===== src/rtl/mdu_ctrl.sv =====
// mdu_ctrl: RISC-V M-extension issue/retire controller for the EX stage.
//
// Sits directly upstream of the MCycle multi-cycle multiply/divide unit. It
// decodes Funct3 and maps each op onto MCycle's four ops, then drives the
// MC_Start handshake. It stalls the pipeline until MCycle drops MC_Busy, and
// then selects and sign-fixes the 32-bit writeback value. Divide-by-zero and
// signed overflow are resolved locally in one cycle and never reach MCycle.
//
// Ports:
//   CLK, RESETN      clock, asynchronous active-low reset
//   MDUValid         M-ext instruction present in EX (held stable while stalled)
//   Funct3           000 MUL .. 111 REMU
//   RS1, RS2         source operands
//   MDUResult        writeback value (0 unless MDUDone)
//   MDUDone          one-cycle result-valid pulse
//   MDUStall         freeze IF/ID/EX
//   MC_Start/MC_Op/MC_Operand1/MC_Operand2   request to MCycle
//   MC_Result1/MC_Result2/MC_Busy            response from MCycle
//
// Optional feature (macro MDU_RESULT_CACHE_EN): a single-entry cache of the
// last MCycle result. It lets a matching follow-up op (e.g. REM after DIV)
// complete in one cycle without issuing to MCycle.
//
// Outputs in the Start cycle and in the single-cycle completion paths must
// reflect the current inputs. For that reason they are decoded combinationally
// from the state registers and the inputs. All stored state is registered.

module mdu_ctrl #(
  parameter int width = 32
) (
  input  logic               CLK,
  input  logic               RESETN,
  input  logic               MDUValid,
  input  logic [2:0]         Funct3,
  input  logic [width-1:0]   RS1,
  input  logic [width-1:0]   RS2,
  output logic [width-1:0]   MDUResult,
  output logic               MDUDone,
  output logic               MDUStall,
  output logic               MC_Start,
  output logic [1:0]         MC_Op,
  output logic [width-1:0]   MC_Operand1,
  output logic [width-1:0]   MC_Operand2,
  input  logic [width-1:0]   MC_Result1,
  input  logic [width-1:0]   MC_Result2,
  input  logic               MC_Busy
);

  typedef enum logic [1:0] {
    S_IDLE = 2'b00,
    S_WAIT = 2'b01,
    S_DONE = 2'b10
  } state_t;

  state_t               r_state;
  logic [2:0]           r_f3;
  logic                 r_neg;
  logic                 r_flush;
  logic [2*width-1:0]   r_p;

  // Low word for MUL, DIV and DIVU. High word for MULH*, REM and REMU.
  function automatic logic [width-1:0] sel_result(input logic [2:0] f3,
                                                  input logic [2*width-1:0] p);
    logic is_lo;
    is_lo = (f3 == 3'b000) || (f3 == 3'b100) || (f3 == 3'b101);
    return is_lo ? p[width-1:0] : p[2*width-1:width];
  endfunction

  logic [1:0]           w_mc_op;
  logic                 w_neg;
  logic [width-1:0]     w_op1;
  logic                 w_div0;
  logic                 w_ovf;
  logic                 w_special;
  logic [width-1:0]     w_spec_res;
  logic [2*width-1:0]   w_cap;
  logic [2*width-1:0]   w_p_new;
  logic                 w_hit;
  logic [width-1:0]     w_hit_res;

  // Funct3 decode: the MCycle op, plus MULHSU's magnitude/sign split of RS1.
  always_comb begin
    case (Funct3)
      3'b000, 3'b001: w_mc_op = 2'b00;
      3'b010, 3'b011: w_mc_op = 2'b01;
      3'b100, 3'b110: w_mc_op = 2'b10;
      3'b101, 3'b111: w_mc_op = 2'b11;
      default:        w_mc_op = 2'b00;
    endcase
    // MCycle only has an unsigned x unsigned multiply for op 01. So MULHSU
    // multiplies |RS1| and negates the 64-bit product afterwards.
    w_neg = (Funct3 == 3'b010) && RS1[width-1];
    if (w_neg) begin
      w_op1 = ~RS1 + 32'd1;
    end else begin
      w_op1 = RS1;
    end
  end

  // Locally resolved divide cases: divide-by-zero and signed overflow.
  always_comb begin
    w_div0 = Funct3[2] && (RS2 == 32'd0);
    w_ovf  = ((Funct3 == 3'b100) || (Funct3 == 3'b110)) &&
             (RS1 == 32'h8000_0000) && (RS2 == 32'hFFFF_FFFF);
    w_special = w_div0 || w_ovf;
    if (w_div0) begin
      w_spec_res = Funct3[1] ? RS1 : 32'hFFFF_FFFF;
    end else if (w_ovf) begin
      w_spec_res = Funct3[1] ? 32'h0000_0000 : 32'h8000_0000;
    end else begin
      w_spec_res = 32'h0000_0000;
    end
  end

  // MCycle response, negated when the MULHSU sign flag was set at issue.
  always_comb begin
    w_cap = {MC_Result2, MC_Result1};
    if (r_neg) begin
      w_p_new = ~w_cap + 64'd1;
    end else begin
      w_p_new = w_cap;
    end
  end

`ifdef MDU_RESULT_CACHE_EN
  logic [width-1:0]     r_rs1;
  logic [width-1:0]     r_rs2;
  logic [1:0]           r_op;
  logic                 r_c_vld;
  logic [width-1:0]     r_c_rs1;
  logic [width-1:0]     r_c_rs2;
  logic [1:0]           r_c_op;
  logic                 r_c_neg;
  logic [2*width-1:0]   r_c_p;

  // Cache lookup. MUL needs only the low product word, which is the same for
  // every multiply class. Every other op needs the same MCycle op and the same
  // sign fix-up. This keeps MULHSU with negative RS1 apart from MULHU.
  always_comb begin
    if (r_c_vld && (r_c_rs1 == RS1) && (r_c_rs2 == RS2)) begin
      if (Funct3 == 3'b000) begin
        w_hit = !r_c_op[1];
      end else begin
        w_hit = (r_c_op == w_mc_op) && (r_c_neg == w_neg);
      end
    end else begin
      w_hit = 1'b0;
    end
    w_hit_res = sel_result(Funct3, r_c_p);
  end
`else
  // No cache: every non-special op issues to MCycle.
  always_comb begin
    w_hit     = 1'b0;
    w_hit_res = 32'h0000_0000;
  end
`endif

  // Control FSM and capture registers.
  always_ff @(posedge CLK or negedge RESETN) begin
    if (!RESETN) begin
      r_state <= S_IDLE;
      r_f3    <= 3'b000;
      r_neg   <= 1'b0;
      r_flush <= 1'b0;
      r_p     <= 64'd0;
`ifdef MDU_RESULT_CACHE_EN
      r_rs1   <= 32'd0;
      r_rs2   <= 32'd0;
      r_op    <= 2'b00;
      r_c_vld <= 1'b0;
      r_c_rs1 <= 32'd0;
      r_c_rs2 <= 32'd0;
      r_c_op  <= 2'b00;
      r_c_neg <= 1'b0;
      r_c_p   <= 64'd0;
`endif
    end else begin
      case (r_state)
        S_IDLE: begin
          if (MDUValid && !w_special && !w_hit) begin
            r_f3    <= Funct3;
            r_neg   <= w_neg;
            r_flush <= 1'b0;
`ifdef MDU_RESULT_CACHE_EN
            r_rs1   <= RS1;
            r_rs2   <= RS2;
            r_op    <= w_mc_op;
`endif
            r_state <= S_WAIT;
          end else begin
            r_state <= S_IDLE;
          end
        end
        S_WAIT: begin
          // A flushed op still has to drain MCycle. Its result is only suppressed.
          if (!MDUValid) begin
            r_flush <= 1'b1;
          end else begin
            r_flush <= r_flush;
          end
          if (!MC_Busy) begin
            r_p     <= w_p_new;
`ifdef MDU_RESULT_CACHE_EN
            r_c_vld <= 1'b1;
            r_c_rs1 <= r_rs1;
            r_c_rs2 <= r_rs2;
            r_c_op  <= r_op;
            r_c_neg <= r_neg;
            r_c_p   <= w_p_new;
`endif
            r_state <= S_DONE;
          end else begin
            r_state <= S_WAIT;
          end
        end
        S_DONE: begin
          r_state <= S_IDLE;
        end
        default: begin
          r_state <= S_IDLE;
        end
      endcase
    end
  end

  // Output decode. RESETN gates everything so outputs are 0 throughout reset.
  always_comb begin
    MDUResult   = 32'h0000_0000;
    MDUDone     = 1'b0;
    MDUStall    = 1'b0;
    MC_Start    = 1'b0;
    MC_Op       = 2'b00;
    MC_Operand1 = 32'h0000_0000;
    MC_Operand2 = 32'h0000_0000;
    if (RESETN) begin
      case (r_state)
        S_IDLE: begin
          if (MDUValid) begin
            if (w_special) begin
              MDUDone   = 1'b1;
              MDUResult = w_spec_res;
            end else if (w_hit) begin
              MDUDone   = 1'b1;
              MDUResult = w_hit_res;
            end else begin
              MC_Start    = 1'b1;
              MDUStall    = 1'b1;
              MC_Op       = w_mc_op;
              MC_Operand1 = w_op1;
              MC_Operand2 = RS2;
            end
          end else begin
            MDUDone = 1'b0;
          end
        end
        S_WAIT: begin
          MDUStall = 1'b1;
        end
        S_DONE: begin
          if (!r_flush) begin
            MDUDone   = 1'b1;
            MDUResult = sel_result(r_f3, r_p);
          end else begin
            MDUDone = 1'b0;
          end
        end
        default: begin
          MDUStall = 1'b0;
        end
      endcase
    end else begin
      MDUStall = 1'b0;
    end
  end

endmodule


===== config.mk =====
export PLATFORM = asap7
export DESIGN_NAME = mdu_ctrl
export DESIGN_NICKNAME = d
export VERILOG_FILES = /design/src/rtl/mdu_ctrl.sv
export SDC_FILE = /design/constraint.sdc
export NUM_CORES = 1
export LEC_CHECK = 0
export CAP_MARGIN = 20
export CELL_PAD_IN_SITES_DETAIL_PLACEMENT = 1
export CELL_PAD_IN_SITES_GLOBAL_PLACEMENT = 1
export CORE_ASPECT_RATIO = 0.8
export CORE_MARGIN = 0.5
export CORE_UTILIZATION = 50
export CORNER = WC
export DETAILED_ROUTE_END_ITERATION = 12
export DONT_BUFFER_PORTS = 1
export PLACE_DENSITY = 0.91
export SLEW_MARGIN = 40
export SYNTH_ARGS = -nofsm -noshare
export SYNTH_HDL_FRONTEND = slang
export SYNTH_SLANG_ARGS = --single-unit

===== constraint.sdc =====
# times in ps, capacitances in fF
create_clock -name CLK -period 820 [get_ports CLK]
set_input_delay 41 -clock CLK [delete_from_list [all_inputs] [get_ports CLK]]
set_output_delay 41 -clock CLK [all_outputs]
set_load 2 [all_outputs]

==> results.txt <==
- Summed area of non-filler cells in the final layout: 122 um^2
* Cell area power density: roughly 3500 nW/um^2
- Starting density of the core: 51.3%
- Maximum number of pins on one net before global-route repair: between 70 and 80
* Cell depth of the worst flop-to-flop path: 8
- Cell-internal power: roughly 0.27 mW
- Maximum number of buffers from clock root to sink: 2
- OA21x2_ASAP7_75t_R is the most common cell in the netlist.
* Number of library cell types mapped by synthesis: 32
- Of the available clock period, the critical path in the final layout requires roughly three quarters.
- In the final layout, the share of cells above drive strength 1 is 41.3%.
- The largest total area in the synthesized netlist belongs to DFFASRHQNx1_ASAP7_75t_R.
* Critical path capture point type: primary output
- The total overflow left after global routing is 0.
- Sum of routed wire length over all layers: ~3300 um
- Clock Skews: around 6.3 ps
- After synthesis, the largest family of logic cells by area is simple AND/OR/NAND/NOR gates.
- Fmax: 1590 MHz
* Placed cell area: about 110 um^2
- Hold Path Cell Cnt: 4
- DRC violations left: 0
- For this run, the number of Yosys warnings is 1.
- Combinational logic is responsible for between 40 and 50% of the overall power.
- Synthesized area divided by synthesized cell count: roughly 0.12 um^2
- Net count, final: 1,182
* Number of H-tree branching levels: 3
- Postcts setup bufs: 0
- Count of routing violations after the opening detailed-route iteration: roughly 260
- Number of buffers added to fix hold violations after cts: 80
* Cell Area, Synth: 110 um^2
- Data arrival time of the worst path: about 590 ps
- Clock tree synthesis found a total of 71 sinks.
* Type of origin of the critical path: input port
- From left edge to right edge, the die measures 17.6 um.
* Xor-xnor portion of the synthesized cell area: about a tenth
- Port buffering added 0 buffers.
* Setup total negative slack: 0 ps
- # setup viols final: 0
* First-pass GRT wire length: between 4000 and 5000 um
- Via density: roughly 8.4
* Final hold violations: 0
- Final weighted congestion of routability-driven global placement: 0.573
- Post-synth top area share: 24.6%
- Die Y-Extent: around 14 um
* Length of routed wiring on M2: ~1200 um
- Vias in the first global route: slightly below 9,000
- In this run the worst hold path is classified as in2reg.
* Max-cap violations: 0
- Headroom to the max-slew limit came out at between 40 and 50%.
* Final critical path time including I/O delays and setup: 627 ps
- The worst register-to-register path ends at r_p[57].
* Top_reg_cell synth: DFFASRHQNx1_ASAP7_75t_R
- RSZ-0062 raised after global routing: false
* Antenna diode instance count: 0
- Syn-to-layout area delta: 11.8%
- Power share of the sequential group: between 30% and 40%
- Run status: completed
* Number of nets with antenna violations after routing: 0
- Area of the die: between 200 and 250 um^2
- Placed wire-length estimate: around 2400 um
- In this run the clock root is driven by a BUFx4_ASAP7_75t_R.
- For this design the top-level I/O count stands at between 200 and 250.
* Final routed wire length divided by cell count: approximately 2.9 um
* Number of synthesized register bits: 71
- After clock tree synthesis, the clock-pin slew on the worst setup and hold paths is about 34 ps.
- Share of power burned in the clock network: about an eighth
- The critical path in this run is classified as in2out.
- The pre-antenna-repair detailed-routing pass consisted of 4 iterations.
* VDD IR max: approximately 0.0012 V
* Crit path max fanout: 30
- Total power after layout: 0.429 mW
- The synthesized netlist devotes 28.3% of its cell area to compound gates.
* End point of the worst hold path: r_p[28]
- Summed over all cells, the static leakage comes to 1370 nW.
- At the later pin of the worst-skew pair, clock insertion delay measures ~93 ps.
* Final-report max-slew violation count: 0
- Net Sw Frac: 35.8%
- Counting flops with an async set or reset pin after synthesis yields a share of 100%.
- Area share of fa/ha/maj cells after synthesis: 0%
- Overall via count from detail_route: between 9,000 and 10,000
- Row cnt: 48
- CP Data Required Time: 779 ps
- Number of buffers inserted during clock tree synthesis: 9
- Across all hold checks on the routed design, the worst slack comes to slightly below 6 ps.
- Summed over all nets, wire length on M4 after detailed routing comes to between 500 and 600 um.
* Slew of the pin with the lowest slew margin: about 170 ps
- Across all register-to-register paths, the minimum setup slack is just over 300 ps.
- Synthesized instance count: about 900
- Area share of and/or/nand/nor cells after synthesis: 29.0%
* Overall Global Routing Usage: roughly 15%
- Synth top cells by count: OA21x2_ASAP7_75t_R, INVx1_ASAP7_75t_R, NAND2x1_ASAP7_75t_R, DFFASRHQNx1_ASAP7_75t_R, AND2x2_ASAP7_75t_R
* TritonCTS clock tree: built
- The analysis attributes to net switching a power of about 0.15 mW.
* Fraction of the yosys area taken by sequential cells: 24.6%
- HP Start: MC_Result1[28]
* Floorplan core area: 213 um^2
* Routed wl M3: approximately 1500 um
- In this run the critical register-to-register path is launched from r_state[0].
- Cell types with the largest area share after synthesis: DFFASRHQNx1_ASAP7_75t_R, OA21x2_ASAP7_75t_R, XNOR2x2_ASAP7_75t_R
[worst max-delay path by stage]
stage / cells past startpoint / startpoint / slack, ps / end
floorplan: 9 / RS1[9] / 303 / MC_Operand2[10]
global placement: 7 / RS1[3] / 184 / MC_Operand1[21]
detailed placement: 8 / RS1[3] / 199 / MC_Operand1[17]
CTS: 8 / RS1[3] / 199 / MC_Operand1[17]
global route: 8 / RS1[3] / 177 / MC_Operand1[21]
finish: 8 / RS1[3] / 193 / MC_Operand1[5]
[worst max-delay path, cell delays in order]
cell,delay (ps)
OR4x1_ASAP7_75t_R,78
OR4x1_ASAP7_75t_R,114
OR4x1_ASAP7_75t_R,87
OR3x1_ASAP7_75t_R,78
AND3x2_ASAP7_75t_R,42
BUFx3_ASAP7_75t_R,40
BUFx12_ASAP7_75t_R,53
AND2x2_ASAP7_75t_R,43
[logic make-up (layout without fill, tap and decap cells)]
| family | after synthesis | after routing |
|---|---|---|
| simple gates | 342 | 342 |
| other cells | 1 | 71 |
| xor+xnor | 69 | 69 |
| compound gates | 280 | 280 |
| buf+inv | 152 | 219 |
| flops | 71 | 71 |
[registers in the layout (all words and copies together), names as in the netlist]
signal   flops
r_f3         3
r_flush      1
r_state      2
r_neg        1
r_p         64
[final cells by class]
cell class	count	area (um^2)
Clock inverter	2	0.146
Clock buffer	14	1.55
Sequential cell	71	26.9
Timing Repair Buffer	112	9.97
Multi-Input combinational cell	691	73.9
Tie cell	71	3.11
Fill cell	1623	91.0
Tap cell	96	2.80
Inverter	91	4.05
[per-stage QoR]
| stage | utilization [%] | setup WS [ps] | std cells |
|---|---|---|---|
| CTS | 57.0 | 199 | 1142 |
| global route | 57.4 | 177 | 1148 |
| detailed placement | 53.3 | 199 | 1046 |
| global placement | 52.3 | 184 | 1030 |
| finish | 57.4 | 193 | 1148 |
| floorplan | - | 303 | 985 |
[placed cells by master, fill, tap and decap left out, types with 3 or more instances in the layout]
master / count
AND2x2_ASAP7_75t_R: 59
AND3x1_ASAP7_75t_R: 30
AND4x1_ASAP7_75t_R: 11
AND5x1_ASAP7_75t_R: 4
AO21x1_ASAP7_75t_R: 46
AO31x2_ASAP7_75t_R: 6
AOI211x1_ASAP7_75t_R: 3
AOI21x1_ASAP7_75t_R: 53
BUFx12_ASAP7_75t_R: 3
BUFx2_ASAP7_75t_R: 89
BUFx3_ASAP7_75t_R: 11
BUFx4_ASAP7_75t_R: 9
BUFx6f_ASAP7_75t_R: 6
DFFASRHQNx1_ASAP7_75t_R: 71
INVx1_ASAP7_75t_R: 89
INVx3_ASAP7_75t_R: 3
NAND2x1_ASAP7_75t_R: 80
NOR2x1_ASAP7_75t_R: 29
NOR3x1_ASAP7_75t_R: 4
OA211x2_ASAP7_75t_R: 33
OA21x2_ASAP7_75t_R: 118
OA31x2_ASAP7_75t_R: 5
OAI21x1_ASAP7_75t_R: 14
OR2x2_ASAP7_75t_R: 12
OR3x1_ASAP7_75t_R: 46
OR4x1_ASAP7_75t_R: 48
OR5x1_ASAP7_75t_R: 16
TIEHIx1_ASAP7_75t_R: 71
XNOR2x2_ASAP7_75t_R: 47
XOR2x2_ASAP7_75t_R: 22
[per-layer routing]
metal  share of wire [%]  GRT usage, %
M3                    46          29.9
M4                    16          5.51
M2                    35          36.8
M6                     0             0
M7                     0             0
M5                   2.8          3.07
[power groups by stage]
stage / Combinational [mW] / Clock [mW] / Sequential (mW)
3_5_place_dp: 0.190 / 0 / 0.168
3_3_place_gp: 0.183 / 0 / 0.167
4_1_cts: 0.200 / 0.0561 / 0.166
6_report: 0.207 / 0.0561 / 0.166
5_1_grt: 0.216 / 0.0591 / 0.168
2_1_floorplan: 0.172 / 0 / 0.164
(Power assumes the default switching activity.)
